--- src/rtl/uart_pkg.sv ---
// Shared definitions for the UART case-converter controller: transform mode
// encodings, controller FSM states and the ASCII constants used by the
// transform and the optional CR->CRLF expansion.
package uart_pkg;

    // Case transform selection (i_mode)
    localparam logic [1:0] MODE_PASS   = 2'b00;
    localparam logic [1:0] MODE_UPPER  = 2'b01;
    localparam logic [1:0] MODE_LOWER  = 2'b10;
    localparam logic [1:0] MODE_TOGGLE = 2'b11;

    // ASCII constants
    localparam logic [7:0] ASCII_CR   = 8'h0D;
    localparam logic [7:0] ASCII_LF   = 8'h0A;
    localparam logic [7:0] CASE_DELTA = 8'h20;

    // Controller FSM states
    typedef enum logic [2:0] {
        ST_IDLE      = 3'd0,
        ST_LOAD      = 3'd1,
        ST_START     = 3'd2,
        ST_WAIT_BUSY = 3'd3,
        ST_WAIT_DONE = 3'd4
    } ctrl_state_e;

endpackage

--- src/rtl/uart_byte_fifo.sv ---
// Byte FIFO between the receive-capture stage and the transmit sequencer.
// Pointers carry one extra wrap bit so full and empty are distinguishable;
// o_count is a register holding the occupancy after this cycle's push/pop.
// A push into a full FIFO is accepted only when a pop frees a slot in the
// same cycle; otherwise it is ignored here (the caller accounts the drop).
module uart_byte_fifo
    import uart_pkg::*;
#(
    parameter int DEPTH = 8,
    parameter int CW    = 4
) (
    input  logic          i_clk,
    input  logic          i_rst_n,
    input  logic          i_push,
    input  logic [7:0]    i_push_data,
    input  logic          i_pop,
    output logic [7:0]    o_head,
    output logic [CW-1:0] o_count,
    output logic          o_full,
    output logic          o_empty
);

    localparam int AW = $clog2(DEPTH);

    logic [7:0]    mem_q [DEPTH];
    logic [AW:0]   wr_q;
    logic [AW:0]   rd_q;
    logic [AW:0]   wr_d;
    logic [AW:0]   rd_d;
    logic [AW:0]   occ_s;
    logic [CW-1:0] count_q;
    logic          full_s;
    logic          empty_s;
    logic          pop_ok_s;
    logic          push_ok_s;

    assign empty_s   = (wr_q == rd_q);
    assign full_s    = (wr_q[AW] != rd_q[AW]) && (wr_q[AW-1:0] == rd_q[AW-1:0]);
    assign pop_ok_s  = i_pop & ~empty_s;
    assign push_ok_s = i_push & (~full_s | pop_ok_s);

    // Next pointer values and resulting occupancy
    always_comb begin
        wr_d = wr_q;
        rd_d = rd_q;
        if (push_ok_s) begin
            wr_d = wr_q + {{AW{1'b0}}, 1'b1};
        end else begin
            wr_d = wr_q;
        end
        if (pop_ok_s) begin
            rd_d = rd_q + {{AW{1'b0}}, 1'b1};
        end else begin
            rd_d = rd_q;
        end
        occ_s = wr_d - rd_d;
    end

    // Pointer and occupancy registers
    always_ff @(posedge i_clk or negedge i_rst_n) begin
        if (!i_rst_n) begin
            wr_q    <= {(AW+1){1'b0}};
            rd_q    <= {(AW+1){1'b0}};
            count_q <= {CW{1'b0}};
        end else begin
            wr_q    <= wr_d;
            rd_q    <= rd_d;
            count_q <= CW'(occ_s);
        end
    end

    // Storage array write port
    always_ff @(posedge i_clk or negedge i_rst_n) begin
        if (!i_rst_n) begin
            for (int i = 0; i < DEPTH; i++) begin
                mem_q[i] <= 8'h00;
            end
        end else if (push_ok_s) begin
            mem_q[wr_q[AW-1:0]] <= i_push_data;
        end
    end

    assign o_head  = mem_q[rd_q[AW-1:0]];
    assign o_count = count_q;
    assign o_full  = full_s;
    assign o_empty = empty_s;

endmodule

--- src/rtl/uart_case_ctrl.sv ---
// Controller between the UART receiver and transmitter of the case-converter
// path. Each rising edge of i_rx_valid captures one byte into a FIFO; the
// FSM pops bytes in arrival order, applies the case transform selected by
// i_mode and drives the transmitter with a one-cycle start pulse, waiting for
// the busy flag to rise and fall before the next byte.
// Optional feature macro: UART_CASE_CRLF_EN -- when defined, a transmitted
// 0x0D is automatically followed by an inserted 0x0A.
module uart_case_ctrl
    import uart_pkg::*;
#(
    parameter int DEPTH = 8,
    parameter int CW    = 4
) (
    input  logic          i_clk,
    input  logic          i_rst_n,
    input  logic [7:0]    i_rx_data,
    input  logic          i_rx_valid,
    input  logic [1:0]    i_mode,
    input  logic          i_tx_busy,
    output logic [7:0]    o_tx_data,
    output logic          o_tx_start,
    output logic [CW-1:0] o_fifo_count,
    output logic          o_overflow,
    input  logic          i_clr_overflow,
    output logic [7:0]    o_drop_count
);

    // Case transform: only ASCII letters are affected; everything else passes.
    function automatic logic [7:0] case_xform(input logic [7:0] b, input logic [1:0] mode);
        logic       is_lower;
        logic       is_upper;
        logic [7:0] r;
        is_lower = (b >= 8'h61) && (b <= 8'h7A);
        is_upper = (b >= 8'h41) && (b <= 8'h5A);
        case (mode)
            MODE_PASS:   r = b;
            MODE_UPPER:  r = is_lower ? (b - CASE_DELTA) : b;
            MODE_LOWER:  r = is_upper ? (b + CASE_DELTA) : b;
            MODE_TOGGLE: r = is_lower ? (b - CASE_DELTA) : (is_upper ? (b + CASE_DELTA) : b);
            default:     r = b;
        endcase
        return r;
    endfunction

    logic          valid_q;
    logic          push_s;
    logic          push_q;
    logic [7:0]    push_data_q;

    logic [7:0]    fifo_head_s;
    logic [CW-1:0] fifo_count_s;
    logic          fifo_full_s;
    logic          fifo_empty_s;
    logic          pop_s;
    logic          drop_s;

    ctrl_state_e   state_q;
    ctrl_state_e   state_d;
    logic [7:0]    hold_q;
    logic [7:0]    hold_d;
    logic [7:0]    tx_data_q;
    logic [7:0]    tx_data_d;
    logic          tx_start_q;

    logic          overflow_q;
    logic          overflow_d;
    logic [7:0]    drop_cnt_q;
    logic [7:0]    drop_cnt_d;

    // Rising-edge detector on the receiver valid; resets high so a valid that
    // is already asserted when reset releases is not mistaken for a new byte.
    always_ff @(posedge i_clk or negedge i_rst_n) begin
        if (!i_rst_n) begin
            valid_q <= 1'b1;
        end else begin
            valid_q <= i_rx_valid;
        end
    end

    assign push_s = i_rx_valid & ~valid_q;

    // Capture stage: register the push and its byte before writing the FIFO
    always_ff @(posedge i_clk or negedge i_rst_n) begin
        if (!i_rst_n) begin
            push_q      <= 1'b0;
            push_data_q <= 8'h00;
        end else begin
            push_q      <= push_s;
            push_data_q <= push_s ? i_rx_data : push_data_q;
        end
    end

    uart_byte_fifo #(
        .DEPTH (DEPTH),
        .CW    (CW)
    ) u_fifo (
        .i_clk       (i_clk),
        .i_rst_n     (i_rst_n),
        .i_push      (push_q),
        .i_push_data (push_data_q),
        .i_pop       (pop_s),
        .o_head      (fifo_head_s),
        .o_count     (fifo_count_s),
        .o_full      (fifo_full_s),
        .o_empty     (fifo_empty_s)
    );

    // A push is lost only when the FIFO is full and no pop frees a slot
    assign drop_s = push_q & fifo_full_s & ~pop_s;

    // Transmit sequencer: next state, pop request and data/hold updates
    always_comb begin
        state_d   = state_q;
        hold_d    = hold_q;
        tx_data_d = tx_data_q;
        pop_s     = 1'b0;
        case (state_q)
            ST_IDLE: begin
                if (!fifo_empty_s) begin
                    pop_s   = 1'b1;
                    hold_d  = fifo_head_s;
                    state_d = ST_LOAD;
                end else begin
                    state_d = ST_IDLE;
                end
            end
            ST_LOAD: begin
                tx_data_d = case_xform(hold_q, i_mode);
                state_d   = ST_START;
            end
            ST_START: begin
                state_d = ST_WAIT_BUSY;
            end
            ST_WAIT_BUSY: begin
                if (i_tx_busy) begin
                    state_d = ST_WAIT_DONE;
                end else begin
                    state_d = ST_WAIT_BUSY;
                end
            end
            ST_WAIT_DONE: begin
                if (!i_tx_busy) begin
`ifdef UART_CASE_CRLF_EN
                    if (tx_data_q == ASCII_CR) begin
                        hold_d  = ASCII_LF;
                        state_d = ST_LOAD;
                    end else begin
                        state_d = ST_IDLE;
                    end
`else
                    state_d = ST_IDLE;
`endif
                end else begin
                    state_d = ST_WAIT_DONE;
                end
            end
            default: begin
                state_d = ST_IDLE;
            end
        endcase
    end

    // Sequencer registers; start pulse is registered and high only in START
    always_ff @(posedge i_clk or negedge i_rst_n) begin
        if (!i_rst_n) begin
            state_q    <= ST_IDLE;
            hold_q     <= 8'h00;
            tx_data_q  <= 8'h00;
            tx_start_q <= 1'b0;
        end else begin
            state_q    <= state_d;
            hold_q     <= hold_d;
            tx_data_q  <= tx_data_d;
            tx_start_q <= (state_d == ST_START);
        end
    end

    // Overflow flag and saturating drop counter; clear wins over a drop
    always_comb begin
        overflow_d = overflow_q;
        drop_cnt_d = drop_cnt_q;
        if (i_clr_overflow) begin
            overflow_d = 1'b0;
            drop_cnt_d = 8'h00;
        end else if (drop_s) begin
            overflow_d = 1'b1;
            drop_cnt_d = (drop_cnt_q == 8'hFF) ? drop_cnt_q : (drop_cnt_q + 8'h01);
        end else begin
            overflow_d = overflow_q;
            drop_cnt_d = drop_cnt_q;
        end
    end

    // Overflow status registers
    always_ff @(posedge i_clk or negedge i_rst_n) begin
        if (!i_rst_n) begin
            overflow_q <= 1'b0;
            drop_cnt_q <= 8'h00;
        end else begin
            overflow_q <= overflow_d;
            drop_cnt_q <= drop_cnt_d;
        end
    end

    assign o_tx_data    = tx_data_q;
    assign o_tx_start   = tx_start_q;
    assign o_fifo_count = fifo_count_s;
    assign o_overflow   = overflow_q;
    assign o_drop_count = drop_cnt_q;

endmodule

--- config.mk ---
export PLATFORM = asap7
export DESIGN_NAME = uart_case_ctrl
export DESIGN_NICKNAME = d
export VERILOG_FILES = /design/src/rtl/uart_pkg.sv /design/src/rtl/uart_byte_fifo.sv /design/src/rtl/uart_case_ctrl.sv
export SDC_FILE = /design/constraint.sdc
export NUM_CORES = 1
export LEC_CHECK = 0
export ABC_AREA = 1
export BUFFER_PORTS_ARGS = -buffer_cell BUFx2_ASAP7_75t_R
export CAP_MARGIN = 25
export CORE_ASPECT_RATIO = 0.8
export CORE_MARGIN = 1
export CORE_UTILIZATION = 26
export CORNER = WC
export CTS_CLUSTER_SIZE = 12
export DETAILED_ROUTE_END_ITERATION = 7
export PLACE_DENSITY = 0.47
export SYNTH_ARGS = -nofsm -noshare
export SYNTH_HDL_FRONTEND = slang
export SYNTH_SLANG_ARGS = --single-unit
--- constraint.sdc ---
# times in ps, capacitances in fF
create_clock -name i_clk -period 650 [get_ports i_clk]
set_input_delay 32.5 -clock i_clk [delete_from_list [all_inputs] [get_ports i_clk]]
set_output_delay 32.5 -clock i_clk [all_outputs]
set_load 0.5 [all_outputs]
--- asap7_excerpts/config.mk ---
# Some lines of asap7/config.mk
# A value set with ?= is a default, which the design's own settings replace.
export DONT_USE_CELLS          = *x1p*_ASAP7* *xp*_ASAP7*
export DONT_USE_CELLS          += SDF* ICG*
export PLACE_DENSITY ?= 0.60
export MIN_ROUTING_LAYER       ?= M2
export MIN_CLK_ROUTING_LAYER   ?= M4
export MAX_ROUTING_LAYER       ?= M7
--- asap7_excerpts/tech.lef ---
# Some lines of asap7/lef/asap7_tech_1x_201209.lef
LAYER M2
  TYPE ROUTING ;
  DIRECTION HORIZONTAL ;
  WIDTH 0.018 ;
  PITCH 0.045 0.036 ;
END M2
LAYER M3
  TYPE ROUTING ;
  DIRECTION VERTICAL ;
  PITCH 0.036 ;
  WIDTH 0.018 ;
END M3
LAYER M4
  TYPE ROUTING ;
  DIRECTION HORIZONTAL ;
  PITCH 0.048 ;
  WIDTH 0.024 ;
END M4
LAYER M5
  TYPE ROUTING ;
  DIRECTION VERTICAL ;
  PITCH 0.048 ;
  WIDTH 0.024 ;
END M5
LAYER M6
  TYPE ROUTING ;
  DIRECTION HORIZONTAL ;
  PITCH 0.064 ;
  WIDTH 0.032 ;
END M6
LAYER M7
  TYPE ROUTING ;
  DIRECTION VERTICAL ;
  PITCH 0.064 ;
  WIDTH 0.032 ;
  TYPE ROUTING ;
  DIRECTION VERTICAL ;
END M7
# Some lines of asap7/lef/asap7sc7p5t_28_R_1x_220121a.lef
SITE asap7sc7p5t
  CLASS CORE ;
  SIZE 0.054 BY 0.270 ;
END asap7sc7p5t
--- asap7_excerpts/setRC.tcl ---
# Some lines of asap7/setRC.tcl
# kohm/um and fF/um, for estimates until the routed wires are extracted.
set_layer_rc -layer M2 -resistance 4.62311E-02 -capacitance 1.84542E-01
set_layer_rc -layer M3 -resistance 3.63251E-02 -capacitance 1.53955E-01
set_layer_rc -layer M4 -resistance 2.03083E-02 -capacitance 1.89434E-01
set_layer_rc -layer M5 -resistance 1.93005E-02 -capacitance 1.71593E-01
set_layer_rc -layer M6 -resistance 1.18619E-02 -capacitance 1.76146E-01
set_layer_rc -layer M7 -resistance 1.25311E-02 -capacitance 1.47030E-01
set_wire_rc -signal -resistance 3.23151E-02 -capacitance 1.73323E-01
set_wire_rc -clock -resistance 5.13971E-02 -capacitance 1.44549E-01
--- asap7_excerpts/cells.lib ---
/* Parts of the Liberty data used for synthesis and timing (excerpt, values as in the source). It
   holds, for a selection of cell families, the type with the most total area after synthesis of the
   first run. It also covers part of the worst setup path after synthesis of the first run. Delay
   tables are given for some arcs of that path. All files have the units and conditions of the
   first. Other cells, attributes and tables are omitted. */
/* asap7/lib/NLDM/asap7sc7p5t_AO_RVT_SS_nldm_211120.lib.gz */
library (asap7sc7p5t_AO_RVT_SS_nldm_211120) {
  delay_model : table_lookup;
  capacitive_load_unit (1,ff);
  leakage_power_unit : "1pW";
  time_unit : "1ps";
  voltage_unit : "1V";
  nom_temperature : 100;
  nom_voltage : 0.63;
  operating_conditions (PVT_0P63V_100C) {
    process : 1;
    temperature : 100;
    voltage : 0.63;
  }
  cell (AO21x1_ASAP7_75t_R) {
    area : 0.08748;
    leakage_power () {
      value : 1595.57;
    }
    pin (Y) {
      direction : output;
      function : "(A1 * A2) + (B)";
    }
    pin (A1) {
      direction : input;
      capacitance : 0.514506;
      rise_capacitance : 0.514506;
      fall_capacitance : 0.50706;
    }
    pin (A2) {
      direction : input;
      capacitance : 0.528252;
      rise_capacitance : 0.528014;
      fall_capacitance : 0.528252;
    }
    pin (B) {
      direction : input;
      capacitance : 0.529141;
      rise_capacitance : 0.525341;
      fall_capacitance : 0.529141;
    }
  }
}
/* asap7/lib/NLDM/asap7sc7p5t_INVBUF_RVT_SS_nldm_220122.lib.gz */
library (asap7sc7p5t_INVBUF_RVT_SS_nldm_211120) {
  cell (INVx1_ASAP7_75t_R) {
    area : 0.04374;
    leakage_power () {
      value : 707.158;
    }
    pin (Y) {
      direction : output;
      function : "!A";
    }
    pin (A) {
      direction : input;
      capacitance : 0.578766;
      rise_capacitance : 0.578766;
      fall_capacitance : 0.578112;
    }
  }
}
/* asap7/lib/NLDM/asap7sc7p5t_OA_RVT_SS_nldm_211120.lib.gz */
library (asap7sc7p5t_OA_RVT_SS_nldm_211120) {
  lu_table_template (delay_template_7x7_x1) {
    variable_1 : input_net_transition;
    variable_2 : total_output_net_capacitance;
  }
  cell (OAI21x1_ASAP7_75t_R) {
    area : 0.11664;
    pin (Y) {
      direction : output;
      function : "(!A1 * !A2) + (!B)";
      timing () {
        related_pin : "A1";
        timing_sense : negative_unate;
        timing_type : combinational;
        cell_fall (delay_template_7x7_x1) {
          index_1 ("5, 10, 20, 40, 80, 160, 320");
          index_2 ("0.72, 1.44, 2.88, 5.76, 11.52, 23.04, 46.08");
          values ( \
            "10.7625, 14.0003, 20.3536, 32.9316, 58.0303, 108.173, 208.434", \
            "12.0554, 15.3365, 21.7456, 34.3535, 59.4565, 109.616, 209.887", \
            "14.4147, 17.9204, 24.3574, 37.0268, 62.2047, 112.372, 212.595", \
            "17.9391, 22.0894, 29.4123, 42.3568, 67.5714, 117.476, 217.801", \
            "23.0167, 28.4098, 37.3755, 52.2025, 78.2571, 128.292, 228.581", \
            "29.6326, 37.0388, 48.958, 67.7813, 97.8503, 150.134, 250.372", \
            "37.9143, 48.3251, 64.6455, 89.9423, 128.052, 189.172, 294.402" \
          );
        }
      }
    }
    pin (A1) {
      direction : input;
      capacitance : 1.02824;
      rise_capacitance : 1.02824;
      fall_capacitance : 1.01848;
    }
    pin (A2) {
      direction : input;
      capacitance : 0.874367;
      rise_capacitance : 0.874367;
      fall_capacitance : 0.872499;
    }
    pin (B) {
      direction : input;
      capacitance : 1.16756;
      rise_capacitance : 1.16664;
      fall_capacitance : 1.16756;
    }
  }
}
/* asap7/lib/NLDM/asap7sc7p5t_SEQ_RVT_SS_nldm_220123.lib */
library (asap7sc7p5t_SEQ_RVT_SS_nldm_220123) {
  cell (DFFASRHQNx1_ASAP7_75t_R) {
    area : 0.37908;
    leakage_power () {
      value : 4004.39;
    }
    pin (QN) {
      direction : output;
      function : "IQN";
    }
    pin (CLK) {
      direction : input;
      capacitance : 0.433982;
      rise_capacitance : 0.433982;
      fall_capacitance : 0.433396;
    }
    pin (D) {
      direction : input;
      capacitance : 0.527811;
      rise_capacitance : 0.527811;
      fall_capacitance : 0.521693;
    }
    pin (RESETN) {
      direction : input;
      capacitance : 0.704025;
      rise_capacitance : 0.704025;
      fall_capacitance : 0.701066;
    }
    pin (SETN) {
      direction : input;
      capacitance : 1.02641;
      rise_capacitance : 1.02641;
      fall_capacitance : 1.0259;
    }
    ff (IQN,IQNN) {
      clear : "!SETN";
      clocked_on : "CLK";
      next_state : "!D";
      preset : "!RESETN";
    }
  }
}
/* asap7/lib/NLDM/asap7sc7p5t_SIMPLE_RVT_SS_nldm_211120.lib.gz */
library (asap7sc7p5t_SIMPLE_RVT_SS_nldm_211120) {
  lu_table_template (delay_template_7x7_x1) {
    variable_1 : input_net_transition;
    variable_2 : total_output_net_capacitance;
  }
  cell (NAND2x1_ASAP7_75t_R) {
    area : 0.08748;
    pin (Y) {
      direction : output;
      function : "(!A) + (!B)";
      timing () {
        related_pin : "B";
        timing_sense : negative_unate;
        timing_type : combinational;
        cell_rise (delay_template_7x7_x1) {
          index_1 ("5, 10, 20, 40, 80, 160, 320");
          index_2 ("0.72, 1.44, 2.88, 5.76, 11.52, 23.04, 46.08");
          values ( \
            "12.3744, 17.2705, 26.6898, 45.2205, 82.0822, 155.694, 302.851", \
            "13.9611, 18.9133, 28.3629, 46.9443, 83.8282, 157.491, 304.64", \
            "17.548, 22.3197, 31.8669, 50.5575, 87.4359, 161.049, 308.168", \
            "23.1055, 29.3877, 39.2225, 57.8283, 94.6082, 168.332, 315.63", \
            "30.7731, 39.3122, 52.6255, 72.7843, 109.539, 182.741, 330.503", \
            "41.2719, 53.0757, 71.5333, 99.1841, 140.36, 213.306, 360.3", \
            "56.4957, 71.9807, 96.7436, 134.789, 192.036, 275.345, 422.132" \
          );
        }
      }
    }
    pin (A) {
      direction : input;
      capacitance : 0.924899;
      rise_capacitance : 0.924899;
      fall_capacitance : 0.89242;
    }
    pin (B) {
      direction : input;
      capacitance : 0.924444;
      rise_capacitance : 0.924352;
      fall_capacitance : 0.924444;
    }
  }
  cell (NOR2x1_ASAP7_75t_R) {
    area : 0.08748;
    leakage_power () {
      value : 1352.53;
    }
    pin (Y) {
      direction : output;
      function : "(!A * !B)";
    }
    pin (A) {
      direction : input;
      capacitance : 0.940205;
      rise_capacitance : 0.913092;
      fall_capacitance : 0.940205;
    }
    pin (B) {
      direction : input;
      capacitance : 0.955654;
      rise_capacitance : 0.955654;
      fall_capacitance : 0.953931;
    }
  }
}
# == Word level (Yosys, flattened, before mapping) ==
# Index checks and enable logic that the tools add are counted.
# word_totals
register_bits,115
input_bits,15
word_cells,90
# classes
addsub,6
n_lt_le_gt_ge,7
n_eq_ne,13
muxes,23
n_bitwise,12
n_reduce_logical,9
# ops
cell,n
2-to-1 mux 8 bit,9
bitwise mux 64 bit,1
one-hot mux 8 bit (4 select lines),1
binary-select mux 8 bit (select 3 bit),1
demux 8 bit (select 3 bit),1
">= comparator 8 x 7 -> 1 bit, second input constant",2
"<= comparator 8 x 7 -> 1 bit, second input constant",2
one-hot mux 3 bit (5 select lines),1
"== test 3 x 2 -> 1 bit, second input constant",3
"adder 4 x 1 -> 4 bit, second input constant",2
"adder 8 x 1 -> 8 bit, second input constant",1
"adder 8 x 6 -> 8 bit, second input constant",1
"== test 8 bit, second input constant",1
">= comparator 4 bit, second input constant",2
2-to-1 mux 4 bit,2
NOT 3 -> 4 bit,2
"subtractor 8 x 6 -> 8 bit, second input constant",1
2-to-1 mux 3 bit,2
AND 1 bit,5
2-to-1 mux 1 bit,5
"== test 2 bit, second input constant",2
== test 4 bit,1
logical AND 1 bit,4
"less-than comparator 4 x 1 -> 1 bit, second input constant",1
other kinds (13),17

# == Logic depth before layout (Yosys ltp) ==
# Gate-level depths: netlist of the first run.
# depth
word_depth,8
ltp_mapped,11

# == Cells and area by module ==
# From an unflattened synthesis of the first run, not the netlist that was laid out.
# unflattened
hier_cells,595
area_unflattened_um2,87.786
# by_module_without_submodules
mod,instances,cells_each,area_per_inst_um2,seq_area_each_um2
uart_byte_fifo,1,402,59.647,28.810
uart_case_ctrl,1,193,28.139,14.784

# == Worst setup path before layout of the first run ==
# Ideal clock, no wire load.
# synth_path
kind,register to register
from,register u_fifo.wr_q[0]
to,register u_fifo.mem_q[32] (netlist bit)
t_arrival_ps,448.0
path_slack_ps,167.5
path_stages_with_launch,9
n_path_buf,2
path_cell_list,DFFASRHQNx1 XNOR2x1 NAND2x2 OAI21x1 OR3x1 BUFx3 BUFx3 NAND2x1 OA21x2
# synth_between
elab_chain_cells,6
word_cells_on_any_way,17
# synth_rtl
element,line_no,rtl
from (decl),uart_byte_fifo.sv:26,logic [AW:0] wr_q;
from (signal assigned),uart_byte_fifo.sv:62,wr_q <= {(AW+1){1'b0}};
from (signal assigned),uart_byte_fifo.sv:66,wr_q <= wr_d;
NOT 3 -> 4 bit (not written as such) / == test 4 bit (equally long branches),"uart_byte_fifo.sv:79, uart_byte_fifo.sv:37",
">= comparator 4 bit (not written as such), or another cell as far along",uart_byte_fifo.sv:79,mem_q[wr_q[AW-1:0]] <= i_push_data;
logical AND 1 bit (not written as such) / 2-to-1 mux 1 bit (equally long branches),"uart_byte_fifo.sv:79, uart_case_ctrl.sv:117",
2-to-1 mux 8 bit (not written as such) / AND 1 bit (equally long branches),"uart_byte_fifo.sv:79, uart_byte_fifo.sv:39",
demux 8 bit (select 3 bit) / OR 1 bit (equally long branches),"uart_byte_fifo.sv:79, uart_byte_fifo.sv:40",
bitwise mux 64 bit / AND 1 bit (equally long branches),"uart_byte_fifo.sv:79, uart_byte_fifo.sv:40",
"to (signal, indexed assignment)",uart_byte_fifo.sv:79,
to (decl),uart_byte_fifo.sv:25,logic [7:0] mem_q [DEPTH];
# Several ways; a longest one is shown, not always the timed one.
# A chain may end at the register's enable or synchronous reset.

# == Worst setup path in the final report of the first run ==
# layout_path
from,register u_fifo.rd_q[1]
to,"register u_fifo.count_q[2], in the netlist u_fifo.o_count[2]"
# layout_between
word_cells_on_any_way,14
# layout_rtl
element,line_no,rtl
from (decl),uart_byte_fifo.sv:27,logic [AW:0] rd_q;
from (signal assigned),uart_byte_fifo.sv:63,rd_q <= {(AW+1){1'b0}};
from (signal assigned),uart_byte_fifo.sv:67,rd_q <= rd_d;
== test 4 bit,uart_byte_fifo.sv:37,assign empty_s = (wr_q == rd_q);
2-to-1 mux 1 bit,uart_case_ctrl.sv:119,if (!fifo_empty_s) begin
2-to-1 mux 1 bit,uart_case_ctrl.sv:117,case (state_q)
AND 1 bit,uart_byte_fifo.sv:39,assign pop_ok_s = i_pop & ~empty_s;
2-to-1 mux 4 bit *,uart_byte_fifo.sv:51,if (pop_ok_s) begin
via u_fifo.rd_d[1],uart_byte_fifo.sv:29,logic [AW:0] rd_d;
subtractor 4 bit *,uart_byte_fifo.sv:56,occ_s = wr_d - rd_d;
via u_fifo.occ_s[2],uart_byte_fifo.sv:30,logic [AW:0] occ_s;
to (signal assigned),uart_byte_fifo.sv:64,count_q <= {CW{1'b0}};
to (signal assigned),uart_byte_fifo.sv:68,count_q <= CW'(occ_s);
to (decl),uart_byte_fifo.sv:31,logic [CW-1:0] count_q;
# The timed path passes the listed nets; every way through them passes the cells marked *.

# == Use of the excerpt's cells after synthesis of the first run ==
# synth_cell_usage
cell_type,n,total_area_um2
DFFASRHQNx1,115,43.594
AO21x1,149,13.035
NOR2x1,75,6.561
INVx1,60,2.624
NAND2x1,26,2.274
OAI21x1,17,1.983
other types (28),130,15.076
total,572,85.147

# == Worst setup path after synthesis of the first run, arc by arc ==
# Ideal clock, no wire load.
# synth_path_start
kind,register to register
launch_clk_at_ps,0.0
# synth_path_arcs
cell_type,arc,edge_in_out,input_slew_ps,load_fF,arc_delay_ps
DFFASRHQNx1,CLK -> QN,rise -> fall,0.0,5.89,123.4
XNOR2x1,B -> Y,fall -> fall,88.2,1.73,53.7
NAND2x2,A -> Y,fall -> rise,39.2,3.59,34.5
OAI21x1,A1 -> Y,rise -> fall,40.7,6.83,47.2
OR3x1,A -> Y,fall -> fall,73.8,0.59,55.6
BUFx3,A -> Y,fall -> fall,19.2,6.13,39.5
BUFx3,A -> Y,fall -> fall,27.6,6.19,42.5
NAND2x1,B -> Y,fall -> rise,27.9,0.53,18.3
OA21x2,B -> Y,rise -> rise,26.5,0.53,33.2
# synth_capture
t_arrival_ps,448.0
required_time_ps,615.5
path_slack_ps,167.5

==> results.py, run 1 <==
metrics = {
    "status": {
        "outcome": "complete, no violations",
    },
    "power": {
        "power_density_mw_per_mm2": 8430,
        "ir_drop_uv": 1920,
        "power.leakage_nw": 917,
    },
    "yosys": {
        "yosysTopAreaCell": "DFFASRHQNx1",
        "synth_seq_cells": 115,
        "synth_flop_cell": "DFFASRHQNx1",
        "seq_area_frac_synth_pct": 51.2,
        "synthArstFlopShare_pct": 100,
        "post-synth-top-count-cell": "AO21x1",
        "synth_area_leaders": "DFFASRHQNx1 (51%), AO21x1 (15%), NOR2x1 (7.7%)",
        "synth_top_cell_area_share_pct": 51.2,
        "synth_cells": 572,
        "synth_cell_types": 34,
        "yosysWarnings": 1,
        "syn_avg_cell_area_um2": 0.149,
        "synth_commonest_cells": "AO21x1 (149), DFFASRHQNx1 (115), NOR2x1 (75), INVx1 (60), NAND2x1 (26)",
        "syn_area_um2": 85.1,
    },
    "timing": {
        "worstMarginPinSlew_ps": 211,
        "fin_skew_ps": 7.29,
        "layout_setup_ws_ps": 112,
        "max_freq_mhz": 1860,
        "final_max_slew_viol_count": 0,
        "setup-violations-final": 0,
        "fin_tns_setup_ps": 0,
        "timing.final.crit_period_ps": 538,
        "rsz0062_at_grt": "false",
        "hold_violations": 0,
        "finalCritPeriodShare_pct": 82.8,
        "relSlewSlack_pct": 34.2,
    },
    "setup_path": {
        "end_kind": "register",
        "cp.required_ps": 745,
        "crit_fanout": 18,
        "critPathKind": "register to register",
        "worstPathArrival_ps": 633,
        "start_kind": "register",
    },
    "flow_run": {
        "maxCapViolations": 0,
    },
    "clocking": {
        "clk_latency_ps": 123,
        "post-cts-setup-buffer-count": 0,
        "cts_root_buffer": "BUFx4",
        "ctsHoldBuffers": 31,
        "cts_tree": "built",
        "clk_pin_slew_ps": 20,
        "cts_buffers": 17,
        "htree_levels": 4,
        "cts_sinks": 115,
        "cts_buffer_depth": 2,
    },
    "global_route": {
        "globalRoute.totalOverflow": 0,
        "grt_pass1_wl_um": 2760,
        "grt_usage_pct": 5.51,
        "grt_pass1_vias": 4929,
        "grt_max_degree": 55,
    },
    "placed_design": {
        "dp_hpwl_um": 1200,
        "port_buffers": 36,
        "preCtsSetupSlack_ps": 113,
        "gp_congestion": 0.538,
    },
    "cells_and_area": {
        "area_growth_pct": 19.2,
        "n_antenna_cell": 0,
        "fillers": 1539,
        "drive_gt1_share_pct": 20.9,
        "seq_area_um2": 43.6,
        "finish.net_count": 774,
        "multi_input_area_um2": 34.8,
    },
    "floorplanning": {
        "initial_core_util_pct": 26.5,
        "die_w_um": 22.2,
        "io_pins": 37,
        "fp.dieArea_um2": 404,
        "die_h_um": 18.2,
        "fp-row-count": 59,
        "coreArea_um2": 322,
    },
    "routing": {
        "vias_per_cell": 6.19,
        "dr.pass1.iters": 3,
        "vias": 5475,
        "drt-total-wl_um": 1770,
        "wl_m3_um": 784,
        "drt-initial-drc-count": 130,
        "drc": 0,
        "route.m4.wl_um": 77,
        "wl_per_cell_um": 2.00,
        "wl_m2_um": 887,
        "drtAntennaViolNets": 0,
    },
    "hold_path": {
        "hold_path.class": "input pin to async pin",
    },
}
final timing paths:
check | startpoint | to | slack [ps] | cells past startpoint
max | u_fifo.rd_q[1] | u_fifo.o_count[2] | 112 | 6
min reg2reg | o_drop_count[6] | o_drop_count[6] | 86 | 1
max in group asynchronous | i_rst_n | valid_q | 544 | 5
min | i_rst_n | u_fifo.wr_q[3] | 7 | 5
min in group i_clk | i_rx_data[1] | push_data_q[1] | 11 | 5
max reg2reg | u_fifo.rd_q[1] | u_fifo.o_count[2] | 112 | 6
state kept, by name, summed over array words and instances, names as in the netlist:
| signal | count |
|---|---|
| u_fifo.wr_q | 4 |
| o_drop_count | 8 |
| o_tx_data | 8 |
| push_q | 1 |
| u_fifo.mem_q | 64 |
| o_overflow | 1 |
| state_q | 3 |
| u_fifo.o_count | 4 |
| valid_q | 1 |
| push_data_q | 8 |
| o_tx_start | 1 |
| u_fifo.rd_q | 4 |
| hold_q | 8 |
layout by cell type (no fill, tap or decap), types with 9 or more instances in the layout:
| cell type | Yosys | layout |
|---|---|---|
| DFFASRHQNx1 | 115 | 115 |
| XOR2x2 | 9 | 9 |
| TIEHIx1 | 1 | 115 |
| OAI21x1 | 17 | 17 |
| AND3x1 | 22 | 22 |
| BUFx10 | 0 | 22 |
| NOR2x1 | 75 | 75 |
| AO21x1 | 149 | 149 |
| AOI21x1 | 9 | 9 |
| NAND2x1 | 26 | 26 |
| INVx1 | 60 | 59 |
| OA21x2 | 12 | 12 |
| BUFx2 | 17 | 85 |
metal layers:
metal	vias to the layer above	share of wire, %	track usage, %
M1	2113	-	-
M2	3173	50	14.5
M3	165	44	9.72
M4	24	4.3	1.67
M5	0	1.3	1.19
M6	0	0	0
M7	-	0	0
area by class of cell:
type                       instances  area share [%]
clock inverter                     1          0.0718
clock buffer                      27            5.12
tie                              115            4.96
inverter                          61            2.66
sequential                       115            43.0
timing repair buffer              88            6.50
multi-input combinational        360            34.3
tap                              118            3.39
through the flow:
step | instance area, um2 | hold WS (ps) | std cells | utilization, % | total power [W]
after global routing | 101 | 3.93 | 885 | 31.5 | 0.000892
after detailed placement | 93.8 | 56.8 | 825 | 29.2 | 0.000665
after floorplan | 90.1 | -10.3 | 686 | - | 0.000622
final | 101 | 6.60 | 885 | 31.5 | 0.000855
after global placement | 93.8 | 55.9 | 825 | 29.2 | 0.000665
after CTS | 101 | 0.675 | 884 | 31.5 | 0.000862
worst max-delay path, cell delays in order, from the launching register on:
cell	delay (ps)
DFFASRHQNx1	110
BUFx2	88
INVx1	112
XOR2x2	86
INVx1	25
FAx1	42
XNOR2x2	42
power breakdown:
group / switching (W) / total, W / internal, W
logic: 0.000179 / 0.000367 / 0.000187
clock network: 0.0000646 / 0.000193 / 0.000128
registers: 0.0000535 / 0.000295 / 0.000242
logic make-up (layout without fill, tap and decap cells):
| group | after synthesis | after routing | synth area share, % |
|---|---|---|---|
| buffers and inverters | 96 | 177 | 7.83 |
| other | 1 | 115 | 0.0514 |
| and+or+nand+nor | 145 | 145 | 15.6 |
| AOI/OAI and AO/OA | 196 | 196 | 21.6 |
| adders and majority gates | 1 | 1 | 0.240 |
| xor gates and xnor gates | 18 | 18 | 3.46 |
| DFF | 115 | 115 | 51.2 |
(Power assumes the default switching activity.)
==> run 2, diff against run 1 <==
--- a/config.mk
+++ b/config.mk
@@ -14,7 +14,7 @@
 export CORNER = WC
 export CTS_CLUSTER_SIZE = 12
 export DETAILED_ROUTE_END_ITERATION = 7
-export PLACE_DENSITY = 0.47
+export PLACE_DENSITY = 0.48
 export SYNTH_ARGS = -nofsm -noshare
 export SYNTH_HDL_FRONTEND = slang
 export SYNTH_SLANG_ARGS = --single-unit
==> constraint.sdc (replaced) <==
# times in ps, capacitances in fF
create_clock -name i_clk -period 480 [get_ports i_clk]
set_input_delay 24 -clock i_clk [delete_from_list [all_inputs] [get_ports i_clk]]
set_output_delay 24 -clock i_clk [all_outputs]
set_load 0.5 [all_outputs]
==> run 2 against run 1 <==
  * Non-clock buffer count up 52
  * Maximum frequency up 13%
  * Register-to-register slack worse by 110 ps
  * First-iteration DRC count up 23%
  * Core utilization up 1.6 points
  * Combinational power up 54%
  * Global-route usage up 0.30 points
  * Worst setup slack worse by 110 ps
  * Final cell count up 6.2%
  * Clock-buffer cell count down 2
  * Largest cell class unchanged
==> results.py, run 2 (synthesized netlist as in run 1, its figures left out) <==
metrics = {
    "timing": {
        "finalCritPeriodShare_pct": 98.9,
        "setup-violations-final": 0,
        "rsz0062_at_grt": "true",
        "hold_violations": 0,
        "fin_tns_setup_ps": 0,
        "layout_setup_ws_ps": 5.17,
        "relSlewSlack_pct": 38.6,
        "worstMarginPinSlew_ps": 196,
        "timing.final.crit_period_ps": 475,
        "max_freq_mhz": 2110,
        "final_max_slew_viol_count": 0,
        "fin_skew_ps": 7.41,
    },
    "routing": {
        "vias": 5718,
        "drc": 0,
        "dr.pass1.iters": 3,
        "vias_per_cell": 6.08,
        "wl_per_cell_um": 1.97,
        "drt-total-wl_um": 1860,
        "drt-initial-drc-count": 160,
        "drtAntennaViolNets": 0,
    },
    "power": {
        "power.leakage_nw": 1030,
        "comb_power_share_pct": 46.7,
        "power_density_mw_per_mm2": 11400,
        "clkPwrFrac_pct": 20.9,
        "ir_drop_uv": 3120,
        "p_int_w": 0.000784,
        "seqPwrFrac_pct": 32.4,
        "sw_frac_of_total_pct": 35.2,
        "p_sw_w": 0.000427,
    },
    "floorplanning": {
        "coreArea_um2": 322,
        "initial_core_util_pct": 26.5,
        "die_h_um": 18.2,
        "fp.dieArea_um2": 404,
        "fp-row-count": 59,
        "io_pins": 37,
        "die_w_um": 22.2,
    },
    "setup_path": {
        "cp.required_ps": 571,
        "crit_chain": "XNOR2x1 > NAND3x1 > OAI21x1 > BUFx6f > AND2x2 > OAI21x1 > INVx2 > FAx1 > XNOR2x2",
        "cpMostUsedCell": "OAI21x1",
        "start_kind": "register",
        "crit_fanout": 5,
        "path_buf_inv": 2,
        "max_stage_delay_ps": 107,
        "critPathKind": "register to register",
        "cpLargestDelayFamily": "flip-flops",
        "worstPathArrival_ps": 565,
        "end_kind": "register",
        "slowest_stage": "DFFASRHQNx1",
    },
    "clocking": {
        "cts_root_buffer": "BUFx4",
        "clk_pin_slew_ps": 21,
        "cts_buffers": 17,
        "htree_levels": 4,
        "cts_sinks": 115,
        "cts_tree": "built",
        "cts_buffer_depth": 2,
        "clk_latency_ps": 124,
    },
    "cells_and_area": {
        "largest_register_ffs": 64,
        "stdcell_count": 940,
        "seq_area_um2": 43.6,
        "fillers": 1519,
        "largest_register": "u_fifo.mem_q",
        "final_cell_mix": "AO21x1 (149), DFFASRHQNx1 (115), TIEHIx1 (115)",
        "multi_input_area_um2": 34.9,
        "finish.net_count": 826,
        "area_growth_pct": 25.2,
        "drive_gt1_share_pct": 26.9,
        "n_antenna_cell": 0,
        "final_common_cell": "AO21x1",
    },
    "global_route": {
        "grt_usage_pct": 5.81,
        "globalRoute.totalOverflow": 0,
        "grt_max_degree": 64,
        "grt_pass1_wl_um": 2900,
        "grt_pass1_vias": 5279,
    },
    "placed_design": {
        "dp_cells": 858,
        "preCtsSetupSlack_ps": -4.43,
        "port_buffers": 36,
        "dp_hpwl_um": 1230,
        "gp_congestion": 0.538,
    },
    "hold_path": {
        "hold_path.class": "input pin to register",
    },
    "status": {
        "outcome": "complete, no violations",
    },
    "flow_run": {
        "maxCapViolations": 0,
    },
}
-- run 2: changes by cell type in the layout (fill, tap and decap cells not counted), moves of 3 or more --
cell,delta
INVx1,-4
BUFx2,+27
BUFx3,+10
BUFx6f,+14
BUFx10,-4
INVx4,+3
INVx2,+4
-- run 2: power by group through the flow --
| stage | registers (W) | logic [W] | clock network (W) |
|---|---|---|---|
| after floorplan | 0.000387 | 0.000454 | 0 |
| after global placement | 0.000399 | 0.000545 | 0 |
| after detailed placement | 0.000397 | 0.000547 | 0 |
| final | 0.000393 | 0.000566 | 0.000253 |
| after global routing | 0.000400 | 0.000600 | 0.000266 |
| after CTS | 0.000394 | 0.000558 | 0.000257 |
-- run 2: layout make-up --
class                           instances  share of cell area, %
Sequential cell                       115                   40.9
Clock buffer                           25                   4.34
Timing Repair Buffer                  140                   11.0
Tap cell                              118                   3.23
Multi-Input combinational cell        360                   32.8
Clock inverter                          6                  0.479
Inverter                               61                   2.59
Tie cell                              115                   4.72
-- run 2: timing repair --
item | CTS | global route
setup endpoints to repair | 7 | 28
hold buffers | 40 | 2
hold endpoints to repair | 87 | 2
pin swaps | 2 | 11
setup buffers | 3 | 5
cloned | 0 | 1
-- run 2: path summary, 6_finish.rpt --
check	end	cells past startpoint	slack, ps	startpoint
setup reg to reg	u_fifo.o_count[2]	9	5	u_fifo.rd_q[2]
hold / removal	o_tx_data[5]	6	6	i_mode[1]
max in group asynchronous	u_fifo.mem_q[42]	5	378	i_rst_n
setup / recovery	u_fifo.o_count[2]	9	5	u_fifo.rd_q[2]
hold reg to reg	o_drop_count[6]	1	85	o_drop_count[6]
min in group asynchronous	valid_q	5	9	i_rst_n
-- run 2: tightest hold or removal path: cells and delay by family --
kind / cells / cell delay, ps
buffers and inverters: 3 / 61
AOI/OAI and AO/OA: 2 / 43
and+or+nand+nor: 1 / 23
-- run 2: stage by stage --
stage / cell area (um2) / utilization [%] / hold slack [ps] / power, W
6_report: 107 / 33.1 / 6.05 / 0.00121
5_1_grt: 107 / 33.1 / 1.49 / 0.00127
4_1_cts: 106 / 32.8 / 0.979 / 0.00121
3_5_place_dp: 97.2 / 30.2 / 47.2 / 0.000944
3_3_place_gp: 97.2 / 30.2 / 46.9 / 0.000944
2_1_floorplan: 90.1 / - / -18.8 / 0.000842
-- run 2: per-layer routing --
| layer | vias to the layer above | wire, um | GRT usage, % |
|---|---|---|---|
| M7 | - | 0 | 0 |
| M6 | 0 | 0 | 0 |
| M5 | 0 | 28 | 1.35 |
| M4 | 29 | 96 | 1.76 |
| M3 | 182 | 810 | 10.0 |
| M2 | 3287 | 920 | 15.5 |
| M1 | 2220 | - | - |
==> run 3, diff against run 2 <==
--- a/config.mk
+++ b/config.mk
@@ -14,7 +14,7 @@
 export CORNER = WC
 export CTS_CLUSTER_SIZE = 12
 export DETAILED_ROUTE_END_ITERATION = 7
-export PLACE_DENSITY = 0.48
+export PLACE_DENSITY = 0.49
 export SYNTH_ARGS = -nofsm -noshare
 export SYNTH_HDL_FRONTEND = slang
 export SYNTH_SLANG_ARGS = --single-unit
==> constraint.sdc (replaced) <==
# times in ps, capacitances in fF
create_clock -name i_clk -period 590 [get_ports i_clk]
set_input_delay 29.5 -clock i_clk [delete_from_list [all_inputs] [get_ports i_clk]]
set_output_delay 29.5 -clock i_clk [all_outputs]
set_load 0.5 [all_outputs]
==> run 3 against run 2 <==
  * Largest power group unchanged
  * Non-clock buffer count decreased by 48
  * Worst setup slack better by 56 ps
  * Critical path depth shrank 1
  * Die area unchanged
  * First-iteration DRC count is 39% lower
==> results.py, run 3 (synthesized netlist as in run 1, its figures left out) <==
metrics = {
    "routing": {
        "drt-total-wl_um": 1790,
        "drtAntennaViolNets": 0,
        "drc": 0,
        "vias": 5699,
        "dr.pass1.iters": 3,
        "wl_m2_um": 847,
        "wl_m3_um": 787,
        "vias_per_cell": 6.38,
        "route.m4.wl_um": 126,
        "wl_per_cell_um": 2.00,
        "drt-initial-drc-count": 97,
    },
    "clocking": {
        "cts_buffer_depth": 2,
        "cts_tree": "built",
        "clk_pin_slew_ps": 21,
        "cts_root_buffer": "BUFx4",
        "cts_buffers": 17,
        "clk_latency_ps": 125,
        "cts_sinks": 115,
        "htree_levels": 4,
    },
    "cells_and_area": {
        "largest_register_ffs": 64,
        "fillers": 1524,
        "n_antenna_cell": 0,
        "area_growth_pct": 19.4,
        "finish.net_count": 778,
        "seq_area_um2": 43.6,
        "multi_input_area_um2": 34.8,
        "fin_util_pct": 31.6,
        "drive_gt1_share_pct": 21.7,
        "final_common_cell": "AO21x1",
        "largest_register": "u_fifo.mem_q",
        "final_cell_area_um2": 102,
        "final_cell_mix": "AO21x1 (149), DFFASRHQNx1 (115), TIEHIx1 (115)",
    },
    "setup_path": {
        "worstPathArrival_ps": 615,
        "reg2reg_from": "u_fifo.rd_q[0]",
        "critPathKind": "register to register",
        "path_buf_inv": 3,
        "start_kind": "register",
        "cpMostUsedCell": "AO21x1",
        "end_kind": "register",
        "max_stage_delay_ps": 108,
        "crit_fanout": 32,
        "cpLargestDelayFamily": "buffers and inverters",
        "r2r_cells": 8,
        "cp.required_ps": 677,
        "slowest_stage": "DFFASRHQNx1",
        "timing.rr.end": "hold_q[5]",
        "r2r_slack_ps": 61,
        "crit_chain": "BUFx2 > INVx2 > BUFx3 > AO21x1 > AO21x1 > AO21x1 > AO21x1 > OAI21x1",
    },
    "timing": {
        "timing.final.crit_period_ps": 529,
        "max_freq_mhz": 1890,
        "final_max_slew_viol_count": 0,
        "fin_skew_ps": 8.10,
        "worstMarginPinSlew_ps": 198,
        "setup-violations-final": 0,
        "hold_violations": 0,
        "rsz0062_at_grt": "false",
        "fin_tns_setup_ps": 0,
        "layout_setup_ws_ps": 61.4,
        "finalCritPeriodShare_pct": 89.6,
        "relSlewSlack_pct": 38.0,
    },
    "hold_path": {
        "hold_path.class": "input pin to register",
        "whs_path_depth": 5,
        "hold_path_end": "push_data_q[3]",
        "hp-start": "i_rx_data[3]",
    },
    "power": {
        "clkPwrFrac_pct": 21.6,
        "ir_drop_uv": 2130,
        "p_int_w": 0.000600,
        "power.leakage_nw": 917,
        "p_sw_w": 0.000333,
        "sw_frac_of_total_pct": 35.7,
        "power.total_w": 0.000934,
        "comb_power_share_pct": 43.4,
        "power_density_mw_per_mm2": 9200,
        "seqPwrFrac_pct": 35.0,
    },
    "floorplanning": {
        "coreArea_um2": 322,
        "initial_core_util_pct": 26.5,
        "io_pins": 37,
        "fp-row-count": 59,
        "die_h_um": 18.2,
        "die_w_um": 22.2,
        "fp.dieArea_um2": 404,
    },
    "placed_design": {
        "preCtsSetupSlack_ps": 63.2,
        "gp_congestion": 0.532,
        "port_buffers": 36,
        "dp_hpwl_um": 1170,
        "post_dp_cell_area_um2": 94.0,
    },
    "flow_run": {
        "maxCapViolations": 0,
    },
    "global_route": {
        "grt_usage_pct": 5.60,
        "grt_pass1_wl_um": 2790,
        "globalRoute.totalOverflow": 0,
        "grt_pass1_vias": 4955,
        "grt_max_degree": 44,
    },
    "status": {
        "outcome": "complete, no violations",
    },
}
## run 3: worst max-delay path by stage
stage / slack [ps] / cells past startpoint / to / from
2_1_floorplan: 108 / 8 / u_fifo.mem_q[39] / u_fifo.wr_q[0]
3_3_place_gp: 69 / 8 / hold_q[3] / u_fifo.rd_q[0]
3_5_place_dp: 63 / 8 / hold_q[5] / u_fifo.rd_q[0]
4_1_cts: 60 / 8 / hold_q[5] / u_fifo.rd_q[0]
5_1_grt: 43 / 8 / hold_q[5] / u_fifo.rd_q[0]
6_report: 61 / 8 / hold_q[5] / u_fifo.rd_q[0]
## run 3: worst reg2reg max path, stage by stage (launching register included)
cell and delay [ps]:
DFFASRHQNx1 108, BUFx2 102, INVx2 40, BUFx3 75, AO21x1 53, AO21x1 33
AO21x1 33, AO21x1 36, OAI21x1 13
## run 3: power by group through the flow
| stage | Clock [W] | Combinational (W) | Sequential, W |
|---|---|---|---|
| 6_report | 0.000202 | 0.000406 | 0.000327 |
| 5_1_grt | 0.000213 | 0.000430 | 0.000332 |
| 4_1_cts | 0.000206 | 0.000408 | 0.000327 |
| 3_5_place_dp | 0 | 0.000403 | 0.000330 |
| 3_3_place_gp | 0 | 0.000401 | 0.000331 |
| 2_1_floorplan | 0 | 0.000370 | 0.000315 |
## run 3: layout make-up
type                            instances  share of cell area, %
Sequential cell                       115                   42.9
Multi-Input combinational cell        360                   34.3
Timing Repair Buffer                   92                   6.84
Tie cell                              115                   4.95
Clock buffer                           25                   4.45
Tap cell                              118                   3.39
Inverter                               61                   2.65
Clock inverter                          7                  0.531
## run 3: timing repair
action	CTS	global route
hold endpoints to repair	66	2
hold buffers	32	2
setup buffers	0	0
## run 3: stage by stage
stage,hold WS [ps],std cells
floorplan,-13.3,686
global placement,53.2,827
detailed placement,53.5,827
CTS,0.340,891
global route,0.559,893
finish,7.27,893
## run 3: layer usage
layer | share of wire [%] | global-route usage (%) | up-vias
M1 | - | - | 2125
M2 | 47 | 14.8 | 3286
M3 | 44 | 9.70 | 257
M4 | 7.0 | 1.66 | 31
M5 | 1.6 | 1.47 | 0
M6 | 0 | 0 | 0
M7 | 0 | 0 | -
